`src/rtl/clk_div_ctrl.sv`:
```
`timescale 1ns/100ps
// clk_div_ctrl: runtime-programmable 50%-duty clock divider (odd and even ratios).
// New ratios arrive over a valid/ready port and take effect only at an output
// period boundary, where clk_out is guaranteed low, so ratio changes, starts
// and stops never produce a truncated or glitched pulse.
module clk_div_ctrl #(
  parameter int W           = 8,
  parameter int DEFAULT_DIV = 5
) (
  input  logic         clk,
  input  logic         rstn,
  input  logic         en,
  input  logic         cfg_valid,
  input  logic [W-1:0] cfg_div,
  output logic         cfg_ready,
  output logic         cfg_err,
  output logic [W-1:0] cur_div,
  output logic         running,
  output logic         clk_out
);

  if (DEFAULT_DIV < 2 || DEFAULT_DIV > (1 << W) - 1) begin : g_bad_default
    $error("clk_div_ctrl: DEFAULT_DIV must lie in 2 .. 2**W-1");
  end

  localparam logic [W-1:0] DEF_DIV = W'(DEFAULT_DIV);
  localparam logic [W-1:0] ONE     = W'(1);

  typedef enum logic [1:0] {
    IDLE = 2'd0,
    RUN  = 2'd1,
    PEND = 2'd2
  } state_t;

  state_t         state, state_nxt;
  logic [W-1:0]   cnt, cnt_nxt;
  logic [W-1:0]   div_nxt;
  logic [W-1:0]   pend_div, pend_nxt;
  logic           a, a_nxt;
  logic           b;
  logic           err_nxt;
  logic           accept;
  logic           ratio_ok;
  logic           boundary;

  // High-phase length in source cycles: N/2 for even N, (N+1)/2 for odd N.
  function automatic logic [W-1:0] half_div(input logic [W-1:0] n);
    return (n >> 1) + {{(W-1){1'b0}}, n[0]};
  endfunction

  assign cfg_ready = (state != PEND);
  assign running   = (state != IDLE);
  assign accept    = cfg_valid && cfg_ready;
  assign ratio_ok  = (cfg_div > ONE);
  assign boundary  = (cnt == cur_div - ONE);

  // Next-state, counter, ratio and phase decode for the controller.
  always_comb begin
    state_nxt = state;
    cnt_nxt   = cnt;
    div_nxt   = cur_div;
    pend_nxt  = pend_div;
    err_nxt   = accept && !ratio_ok;
    case (state)
      IDLE: begin
        cnt_nxt = '0;
        if (accept && ratio_ok) div_nxt = cfg_div;
        if (en) state_nxt = RUN;
      end
      RUN: begin
        cnt_nxt = boundary ? '0 : cnt + ONE;
        if (boundary && !en) begin
          // Stopping at a boundary is already a safe point to load a new ratio.
          state_nxt = IDLE;
          if (accept && ratio_ok) div_nxt = cfg_div;
        end else if (accept && ratio_ok) begin
          pend_nxt  = cfg_div;
          state_nxt = PEND;
        end
      end
      PEND: begin
        cnt_nxt = boundary ? '0 : cnt + ONE;
        if (boundary) begin
          div_nxt   = pend_div;
          state_nxt = en ? RUN : IDLE;
        end
      end
      default: begin
        state_nxt = IDLE;
        cnt_nxt   = '0;
      end
    endcase
    // Phase a is decoded from the next counter value so the flop itself is
    // high exactly during the cycles where cnt < H of the ratio in effect.
    a_nxt = (state_nxt != IDLE) && (cnt_nxt < half_div(div_nxt));
  end

  // Controller state, counter, ratio registers and the posedge phase flop.
  always_ff @(posedge clk or negedge rstn) begin
    if (!rstn) begin
      state    <= IDLE;
      cnt      <= '0;
      cur_div  <= DEF_DIV;
      pend_div <= '0;
      a        <= 1'b0;
      cfg_err  <= 1'b0;
    end else begin
      state    <= state_nxt;
      cnt      <= cnt_nxt;
      cur_div  <= div_nxt;
      pend_div <= pend_nxt;
      a        <= a_nxt;
      cfg_err  <= err_nxt;
    end
  end

  // Negedge copy of a; ANDing with it trims half a cycle off odd high phases.
  always_ff @(negedge clk or negedge rstn) begin
    if (!rstn) b <= 1'b0;
    else       b <= a;
  end

  // Both a and b are low at every boundary, so switching the odd/even select
  // together with cur_div cannot glitch the output.
  assign clk_out = cur_div[0] ? (a & b) : a;

endmodule
```
`config.mk`:
```
export PLATFORM = asap7
export DESIGN_NAME = clk_div_ctrl
export DESIGN_NICKNAME = d
export VERILOG_FILES = /design/src/rtl/clk_div_ctrl.sv
export SDC_FILE = /design/constraint.sdc
export NUM_CORES = 1
export LEC_CHECK = 0
export BUFFER_PORTS_ARGS = -buffer_cell BUFx2_ASAP7_75t_R
export CORE_MARGIN = 1.2
export CORE_UTILIZATION = 60
export CORNER = BC
export DETAILED_ROUTE_END_ITERATION = 8
export GPL_TIMING_DRIVEN = 0
export HOLD_SLACK_MARGIN = 3.0
export PLACE_DENSITY = 0.82
export SLEW_MARGIN = 25
export SYNTH_ARGS = -nofsm -noshare
export SYNTH_HDL_FRONTEND = slang
export SYNTH_SLANG_ARGS = --single-unit
```
`constraint.sdc`:
```
# times in ps, capacitances in fF
create_clock -name clk -period 492 [get_ports clk]
set_clock_uncertainty 10 [all_clocks]
set_input_delay 49.2 -clock clk [delete_from_list [all_inputs] [get_ports clk]]
set_output_delay 49.2 -clock clk [all_outputs]
set_load 5 [all_outputs]
```
# After elaboration in Yosys (flattened, before gate mapping)
# Cells that the tools add are included.
[classes] eq_ne=4 reduce_logical=12 mux=13 magnitude_cmp=2 bitwise_logic=2 addsub=3
[op_table] op="8-bit 2-to-1 mux" count=5
[op_table] op="8-bit one-hot mux with 3 select lines" count=1
[op_table] op="7-bit by 1-bit adder with 8-bit output" count=1
[op_table] op="8-bit by 1-bit adder with 8-bit output (second input constant)" count=1
[op_table] op="8-bit equality test" count=1
[op_table] op="8-bit by 1-bit > comparator with 1-bit output (second input constant)" count=1
[op_table] op="8-bit less-than comparator" count=1
[op_table] op="2-bit 2-to-1 mux" count=4
[op_table] op="8-bit by 1-bit subtractor with 8-bit output (second input constant)" count=1
[op_table] op="2-bit one-hot mux with 3 select lines" count=1
[op_table] op="1-bit logical AND" count=5
[op_table] op="2-bit nonzero test" count=2
[op_table] op="3-bit AND reduction" count=1
[op_table] op="2-bit by 1-bit equality test with 1-bit output (second input constant)" count=1
[op_table] op="2-bit equality test (second input constant)" count=1
[op_table] op="1-bit logical NOT" count=2
[op_table] op="2-bit logical NOT" count=1
[op_table] op="1-bit 2-to-1 mux" count=2
[op_table] op="2-bit != test (second input constant)" count=1
[op_table] op="2-bit OR reduction" count=1
[op_table] op="1-bit bitwise AND" count=1
[op_table] op="1-bit NOT" count=1
[word_totals] wordCells=43 output_inout_bits=12 regBits=29 inputBits=12

# Longest topological paths before layout
# Gate-level depths: netlist of the first run.
[depth] word_depth=9 ltp_mapped=15 mapped_depth_nobuf=13

==> flow_metrics.tcl, run 1 <==
set metrics [dict create \
    dp.cells 381 \
    ys_types 44 \
    yosysSeqAreaShare_pct 31.1 \
    cts_setup_buffers 0 \
    finalNonFillerCells 389 \
    dp_hpwl_um 579 \
    ys.flop_type "DFFASRHQNx1" \
    totalPowerFinal_uw 744 \
    yosys-top-cells-count "INVx1, DFFASRHQNx1, AND3x1" \
    placeableCoreArea_um2 55.5 \
    area_delta_synth_final_pct 14.2 \
    cts.reportedPaths.clkPinSlew_ps 21 \
    p_leak_nw 21.7 \
    vdd_drop_max_mv 3.90 \
    drt.antenna.violating_nets 0 \
    worstMarginPinSlew_ps 97.4 \
    start_util_pct 63.7 \
    netlist_area_um2 35.4 \
    cts_buffer_depth 2 \
    synth_area_per_cell_um2 0.128 \
    post_route_cells_drive_above_1_share_pct 33.1 \
    fin_area_um2 40.4 \
    hold_violations 0 \
    wl_per_cell_um 1.90 \
    relSlewSlack_pct 69.6 \
    critPathMaxFanout 1 \
    cpMaxStageDelayCell "DFFASRHQNx1" \
    remaining_drc_errors 0 \
    gp_congestion 0.619 \
    grt_pass1_vias 2659 \
    vias 2866 \
    io-pin-count 24 \
    insertedDiodeCount 0 \
    worstPathRequired_ps 433 \
    die_w_um 10.1 \
    ctsResizeCount 0 \
    synth_top_area_share_pct 31.1 \
    rsz0062_at_grt "false" \
    synth_top_area_cell "DFFASRHQNx1" \
    clk_latency_ps 38 \
    ys_ff_latch 29 \
    globalRouteOverflowTotal 0 \
    seq_area_um2 11.0 \
    finalSetupViolCount 0 \
    syn_inst 276 \
    port_buffers 23 \
    drt_wl_total_um 740 \
    fp.dieH_um 10.1 \
    multi_input_comb_area_um2 21.6 \
    path_cells "AOI21x1 -> BUFx2" \
    placed_area_um2 39.8 \
    rows 27 \
    grt_pass1_wl_mm 1.21 \
    slew_violations 0 \
    vias_per_cell 7.37 \
    tns_ps 0 \
    grt_max_degree 30 \
    whs_ps 11.2 \
    crit_arrival_ps 365 \
    synthArstFlopShare_pct 100 \
    root_buffer "BUFx2" \
    die_area_um2 102 \
    clock-sinks 29 \
    worstSetupStartpointType "flip-flop" \
    hold_class "primary input to flip-flop" \
    synth_warnings 1 \
    htreeDepth 2 \
    drt_pass1_iterations 4 \
    synth_most_common_cell "INVx1" \
    slowest_delay_ps 41 \
    cap_violations 0 \
    cts_tree "done" \
    critical_path_class "flip-flop to output pin" \
    fin_nets 346 \
    grtUsageTotal_pct 9.31 \
    hold_buffers 0 \
    power_density_nw_per_um2 18400 \
    drt_iter0_drc 73 \
    synth.area.top_cells "DFFASRHQNx1, AND3x1, INVx1" \
    endpoint_kind "output pin" \
    cts_buffers 5 \
    fillers 350 \
    status "finished, final reports clean" \
]
-- metrics by stage --
step	worst slack, ps	util, %
after floorplan	128	-
after global placement	116	71.8
after detailed placement	115	71.8
after CTS	68.2	72.8
after global routing	63.5	72.8
final	68.2	72.8
-- state kept, by name (all words and copies together) (netlist names) --
register  flops
a             1
b             1
cfg_err       1
cnt           8
cur_div       8
pend_div      8
state         2
-- routing by layer --
metal / up-vias / global-route usage [%] / wire (µm)
M7: - / 0 / 0
M6: 0 / 0 / 0
M5: 0 / 2.68 / 26
M4: 32 / 2.54 / 87
M3: 234 / 18.6 / 366
M2: 1521 / 21.5 / 260
M1: 1079 / - / -
-- cells in the final DEF, fill, tap and decap left out, types with 3 or more instances in the layout --
master,count
AND2x2,14
AND3x1,21
AND4x1,10
AO21x1,15
AO221x1,4
AO32x1,8
AOI21x1,5
AOI22x1,3
BUFx2,36
DFFASRHQNx1,29
INVx1,36
INVx2,4
NAND2x1,15
NOR2x1,12
NOR3x1,5
OA211x2,5
OA21x2,11
OA33x2,5
OAI21x1,3
OR2x2,5
OR3x1,10
OR4x1,6
OR5x1,4
TIEHIx1,29
XNOR2x2,8
XOR2x2,6
-- power by group --
group	internal, mW	switching [mW]	total [mW]
clock network	0.0168	0.0339	0.0507
registers	0.127	0.0296	0.156
logic	0.241	0.296	0.537
total	0.384	0.360	0.744
-- path summary, 6_finish.rpt --
| check | start | to | slack (ps) | cells after the start |
|---|---|---|---|---|
| worst max-delay path | b | clk_out | 68 | 2 |
| worst min-delay path | cfg_valid | cfg_err | 11 | 2 |
| worst max register to register | cur_div[0] | a | 108 | 14 |
| worst min register to register | pend_div[3] | pend_div[3] | 41 | 2 |
| max in group asynchronous | rstn | b | 199 | 1 |
| min in group asynchronous | rstn | cnt[7] | 14 | 1 |
-- worst max-delay path, delay by kind of cell (launching register included) --
family | cells | cell delay, ps
AOI/OAI and AO/OA | 1 | 9
DFF | 1 | 41
buffers and inverters | 1 | 21
-- cells by family (layout without fill, tap and decap cells) --
logic type,after synthesis,count (layout),share of synthesized area (%)
buffers and inverters,51,82,7.83
adder cells (fa/ha/maj),1,1,0.371
other,1,29,0.124
flip-flops,29,29,31.1
XOR/XNOR,15,15,6.84
AND/OR/NAND/NOR,110,110,30.1
AO/OA/AOI/OAI,69,69,23.6
-- layout make-up --
type                    count  area share [%]
multi-input cells         195            53.4
flip-flops and latches     29            27.2
inverters                  39            4.51
repair buffers             23            4.15
well taps                  54            3.90
tie cells                  29            3.14
plain buffers              11            2.24
clock buffers               5           0.902
clock inverters             4           0.577
No activity file was read; power rests on OpenSTA's default activity.
==> run 2: changes to the inputs <==
- ABC_AREA: unset -> 1
- CORE_UTILIZATION: 60 -> 61
- CTS_BUF_LIST: unset -> BUFx16f_ASAP7_75t_R
==> run 2 against run 1 <==
  * Cell count is 27% higher
  * Highest routed layer unchanged
  * Non-clock buffer count is 1 lower
  * Synthesized cell count is 35% higher
  * Largest power group unchanged
==> flow_metrics.tcl, run 2 <==
set metrics [dict create \
    power_density_nw_per_um2 18300 \
    ctsResizeCount 0 \
    hold_class "primary input to async pin" \
    finalSetupViolCount 0 \
    hold_violations 0 \
    setup_ws_ps 79.6 \
    io-pin-count 24 \
    fillers 395 \
    slew_violations 0 \
    grt_pass1_vias 2997 \
    drt_wl_total_um 798 \
    yosys-top-cells-count "INVx1, NOR2x1, NAND2x1" \
    largestRegisters "cnt (8), cur_div (8), pend_div (8)" \
    worstMarginPinSlew_ps 99.7 \
    synth_top_area_cell "DFFASRHQNx1" \
    globalRouteOverflowTotal 0 \
    die_w_um 10.9 \
    yosysSeqAreaShare_pct 24.7 \
    endpoint_kind "output pin" \
    final_cell_mix "INVx1, NOR2x1, NAND2x1, AOI21x1, OAI21x1" \
    rsz0062_at_grt "false" \
    root_buffer "BUFx16f" \
    start_util_pct 62.6 \
    fin_nets 443 \
    synth_top_area_share_pct 24.7 \
    clock-sinks 29 \
    worstPathRequired_ps 433 \
    critPathMaxFanout 1 \
    port_buffers 23 \
    cts.reportedPaths.clkPinSlew_ps 8 \
    dp_hpwl_um 680 \
    hold_buffers 0 \
    vias 3131 \
    post_route_cells_drive_above_1_share_pct 23.4 \
    synth.area.top_cells "DFFASRHQNx1, NOR2x1, AOI21x1" \
    cts_tree "done" \
    status "finished, final reports clean" \
    vias_per_cell 6.34 \
    remaining_drc_errors 0 \
    cap_violations 0 \
    ys_ff_latch 29 \
    synth_warnings 1 \
    critical_path_class "flip-flop to output pin" \
    ys_types 28 \
    final_common_cell "INVx1" \
    wl_per_cell_um 1.62 \
    grtUsageTotal_pct 8.53 \
    clk_latency_ps 31 \
    cts_buffers 5 \
    netlist_area_um2 44.4 \
    drt_pass1_iterations 3 \
    die_area_um2 120 \
    htreeDepth 2 \
    cts_setup_buffers 0 \
    tns_ps 0 \
    grt_pass1_wl_mm 1.34 \
    p_leak_nw 28.2 \
    ys.flop_type "DFFASRHQNx1" \
    synth_most_common_cell "INVx1" \
    relSlewSlack_pct 68.8 \
    placeableCoreArea_um2 71.0 \
    vdd_drop_max_mv 4.67 \
    drt_iter0_drc 87 \
    fp.dieH_um 10.9 \
    rows 31 \
    crit_arrival_ps 353 \
    worstSetupStartpointType "flip-flop" \
    cts_buffer_depth 2 \
    gp_congestion 0.583 \
    synth_area_per_cell_um2 0.119 \
    area_delta_synth_final_pct 14.6 \
    drt.antenna.violating_nets 0 \
    insertedDiodeCount 0 \
    grt_max_degree 30 \
    syn_inst 373 \
    pre_cts_slack_ps 98.7 \
    synthArstFlopShare_pct 100 \
]
==> run 2: cell types whose count changed after synthesis, sizes merged, moves of 7 or more <==
cell | before | now
XNOR2 | 9 | 2
INV | 40 | 67
AOI21 | 5 | 36
AND3 | 21 | 7
AO32 | 8 | 1
AND4 | 12 | 0
OR3 | 11 | 0
OAI21 | 3 | 35
NOR2 | 12 | 60
NAND2 | 15 | 57
NAND3 | 1 | 10
==> run 2: worst max-delay path, stage by stage (launching register included) <==
cell and delay [ps]:
DFFASRHQNx1 40, AOI21x1 9, BUFx2 21
==> run 2: final timing paths <==
path	startpoint	end	slack, ps	cells past startpoint
worst min register to register	pend_div[7]	pend_div[7]	46	2
max in group asynchronous	rstn	b	186	1
worst max-delay path	b	clk_out	80	2
worst min-delay path	rstn	cfg_err	21	1
min in group clk	cfg_div[2]	pend_div[2]	24	2
worst max register to register	cur_div[3]	a	97	19
==> run 2: metrics by stage <==
| step | hold WS [ps] | std cells | util (%) | instance area (µm²) | power, mW |
|---|---|---|---|---|---|
| floorplan | 13.4 | 401 | - | 45.7 | 0.722 |
| global placement | 45.0 | 486 | 69.3 | 49.1 | 0.786 |
| detailed placement | 45.7 | 486 | 69.3 | 49.1 | 0.793 |
| CTS | 23.6 | 494 | 71.8 | 50.9 | 0.933 |
| global route | 22.9 | 494 | 71.8 | 50.9 | 0.966 |
| finish | 21.5 | 494 | 71.8 | 50.9 | 0.930 |
==> run 2: logic make-up (layout without fill, tap and decap cells) <==
family	after synthesis	count (layout)	synth area share [%]
AO/OA/AOI/OAI	93	93	23.8
XOR/XNOR	12	12	4.33
buffers and inverters	77	108	9.09
flip-flops	29	29	24.7
other	1	29	0.0984
AND/OR/NAND/NOR	161	161	38.0
==> run 2: layer usage <==
metal,track usage (%),vias to the layer above,wire length (µm)
M1,-,1254,-
M4,2.18,25,76
M5,2.12,0,26
M2,19.5,1713,297
M3,17.5,139,398
M6,0,0,0
M7,0,-,0
==> run 2: power breakdown <==
group	total, mW	internal [mW]	switching [mW]
Clock	0.138	0.0948	0.0434
Sequential	0.157	0.123	0.0344
Combinational	0.635	0.219	0.416
==> run 2: layout make-up <==
type	instances	area, µm²	share of cell area [%]
well taps	62	1.81	3.55
plain buffers	10	0.962	1.89
clock buffers	5	1.60	3.15
inverters	66	3.03	5.95
flip-flops and latches	29	11.0	21.6
clock inverters	4	0.219	0.429
repair buffers	23	1.68	3.29
multi-input cells	266	29.4	57.7
tie cells	29	1.27	2.49
==> run 3: changes to the inputs <==
- CORE_UTILIZATION: 61 -> 56
- PLACE_DENSITY: 0.82 -> 0.8
- clock period: 492 -> 350 ps (I/O delays scaled with it)
==> run 3 against run 2 <==
  * The run now ends with setup timing unresolved
  * Wire length is 11% higher
  * Critical endpoint is now a
  * Die area is 6.9% higher
  * Total power is 51% higher
  * Register-to-register slack worse by 130 ps
  * Cell count is 6.1% higher
  * Critical path depth is 18 higher
  * Hold slack worse by 14 ps
  * Largest cell class unchanged
  * Count of clock-buffer cells in the layout stayed put
  * Clock power is 41% higher
  * Utilization is 1.2 points lower
  * Via count is 6.4% higher
==> flow_metrics.tcl, run 3 (synthesis results as in run 2) <==
set metrics [dict create \
    status "finished, violations left" \
    violations "setup timing" \
    relSlewSlack_pct 68.4 \
    swShare_pct 51.8 \
    cap_violations 0 \
    final_common_cell "INVx1" \
    cts_buffer_depth 2 \
    cts_tree "done" \
    slew_violations 0 \
    p_int_uw 678 \
    tns_ps -32.5 \
    max_freq_mhz 2610 \
    setup_ws_ps -32.5 \
    cpMaxStageDelayCell "DFFASRHQNx1" \
    final_cell_mix "INVx1, NOR2x1, NAND2x1, AOI21x1, OAI21x1" \
    placed_area_um2 49.3 \
    p_leak_nw 31.8 \
    placeableCoreArea_um2 76.5 \
    dp_hpwl_um 699 \
    hold_class "primary input to async pin" \
    power_frac_seq_pct 15.5 \
    crit_arrival_ps 389 \
    p_sw_uw 729 \
    p_clk_share_pct 13.9 \
    grt_busiest_layer "M2" \
    post-route-util_pct 70.6 \
    htreeDepth 2 \
    vdd_drop_max_mv 6.67 \
    grt_use_m4_pct 1.72 \
    finalSetupViolCount 1 \
    cts.reportedPaths.clkPinSlew_ps 8 \
    hold_violations 0 \
    drt_iter0_drc 57 \
    crit_path_frequent_cell "AOI21x1" \
    fillers 410 \
    post_route_cells_drive_above_1_share_pct 29.6 \
    critical_path_class "flip-flop to flip-flop" \
    critPathMaxFanout 7 \
    use_m2_pct 19.7 \
    seq_area_um2 11.0 \
    drt_pass1_iterations 4 \
    grt_pass1_wl_mm 1.41 \
    globalRouteOverflowTotal 0 \
    port_buffers 23 \
    cts_buffers 5 \
    path_cells "BUFx6f -> NAND2x2 -> BUFx3 -> NOR3x1 -> OAI21x1 -> NAND2x1 -> AOI21x1 -> AOI21x1 -> INVx2 -> OAI21x1 -> AOI21x1 -> NAND2x2 -> NAND2x2 -> NOR2x2 -> BUFx3 -> NOR3x1 -> NOR2x1 -> AOI21x1 -> NOR3x1 -> NOR2x1" \
    worstMarginPinSlew_ps 101 \
    fp.dieH_um 11.3 \
    insertedDiodeCount 0 \
    die_w_um 11.3 \
    totalPowerFinal_mw 1.41 \
    area_delta_synth_final_pct 21.6 \
    use_m3_pct 18.3 \
    gp_congestion 0.570 \
    fin_area_um2 54.0 \
    rows 32 \
    remaining_drc_errors 0 \
    die_area_um2 128 \
    rsz0062_at_grt "true" \
    wl_per_cell_um 1.69 \
    endpoint_kind "flip-flop" \
    grt_pass1_vias 3105 \
    clk_latency_ps 31 \
    grt_max_degree 30 \
    root_buffer "BUFx16f" \
    slowest_delay_ps 41 \
    timing.final.crit_share_pct 109 \
    drt.antenna.violating_nets 0 \
    combPwrFrac_pct 70.6 \
    vias_per_cell 6.36 \
    worstSetupStartpointType "flip-flop" \
    worstPathRequired_ps 356 \
    multi_input_comb_area_um2 29.7 \
    power_density_nw_per_um2 26000 \
    grtUsageTotal_pct 8.65 \
    start_util_pct 58.1 \
    drt_wl_total_um 885 \
    vias 3332 \
    fin_nets 471 \
    pre_cts_slack_ps -38.1 \
    clock-sinks 29 \
    finalCriticalPeriod_ps 382 \
    largestRegisters "cnt (8), cur_div (8), pend_div (8)" \
    io-pin-count 24 \
]
## run 3: metal layers
metal  share of wire [%]  up-vias  wire [µm]
M7                     0        -          0
M6                     0        0          0
M5                   3.1        0         27
M4                   9.7       23         86
M3                    51      151        455
M2                    36     1848        316
M1                     -     1310          -
## run 3: final cells by class
| class | count | share of cell area [%] |
|---|---|---|
| Timing Repair Buffer | 51 | 8.07 |
| Tap cell | 64 | 3.45 |
| Inverter | 66 | 5.64 |
| Clock inverter | 4 | 0.405 |
| Multi-Input combinational cell | 266 | 55.0 |
| Buffer | 10 | 1.78 |
| Clock buffer | 5 | 2.97 |
| Tie cell | 29 | 2.35 |
| Sequential cell | 29 | 20.3 |
## run 3: stage by stage
stage                     instances  hold slack, ps
after floorplan                 401          -0.792
after global placement          488            41.5
after detailed placement        488            42.1
after CTS                       511            8.59
after global routing            524            9.31
final                           524            7.83
## run 3: worst paths after layout
path / start / to / slack, ps / depth (start not counted)
worst max-delay path: cur_div[2] / a / -32 / 20
worst min-delay path: rstn / state[0] / 8 / 1
worst max register to register: cur_div[2] / a / -32 / 20
worst min register to register: pend_div[7] / pend_div[7] / 46 / 2
max in group asynchronous: rstn / b / 129 / 1
min in group clk: cfg_div[0] / pend_div[0] / 9 / 2
## run 3: what timing repair did
action / 4_1_cts / 5_1_grt
hold buffers: 0 / 0
gates resized for setup: 3 / 4
pin swaps: 19 / 22
setup buffers: 15 / 12
hold endpoints to repair: 0 / 0
gates cloned: 0 / 1
setup endpoints to repair: 1 / 1
## run 3: critical path: cells and delay by family (launching register included)
kind	cells	cell delay [ps]
AO/OA/AOI/OAI	6	110
AND/OR/NAND/NOR	10	135
buffers and inverters	4	64
flip-flops	1	41
## run 3: power by group through the flow
stage / logic (mW) / clock network (mW) / registers, mW
floorplan: 0.797 / 0.00156 / 0.218
global placement: 0.884 / 0.00156 / 0.222
detailed placement: 0.894 / 0.00156 / 0.222
CTS: 0.946 / 0.196 / 0.218
global route: 1.03 / 0.201 / 0.221
finish: 0.994 / 0.195 / 0.218
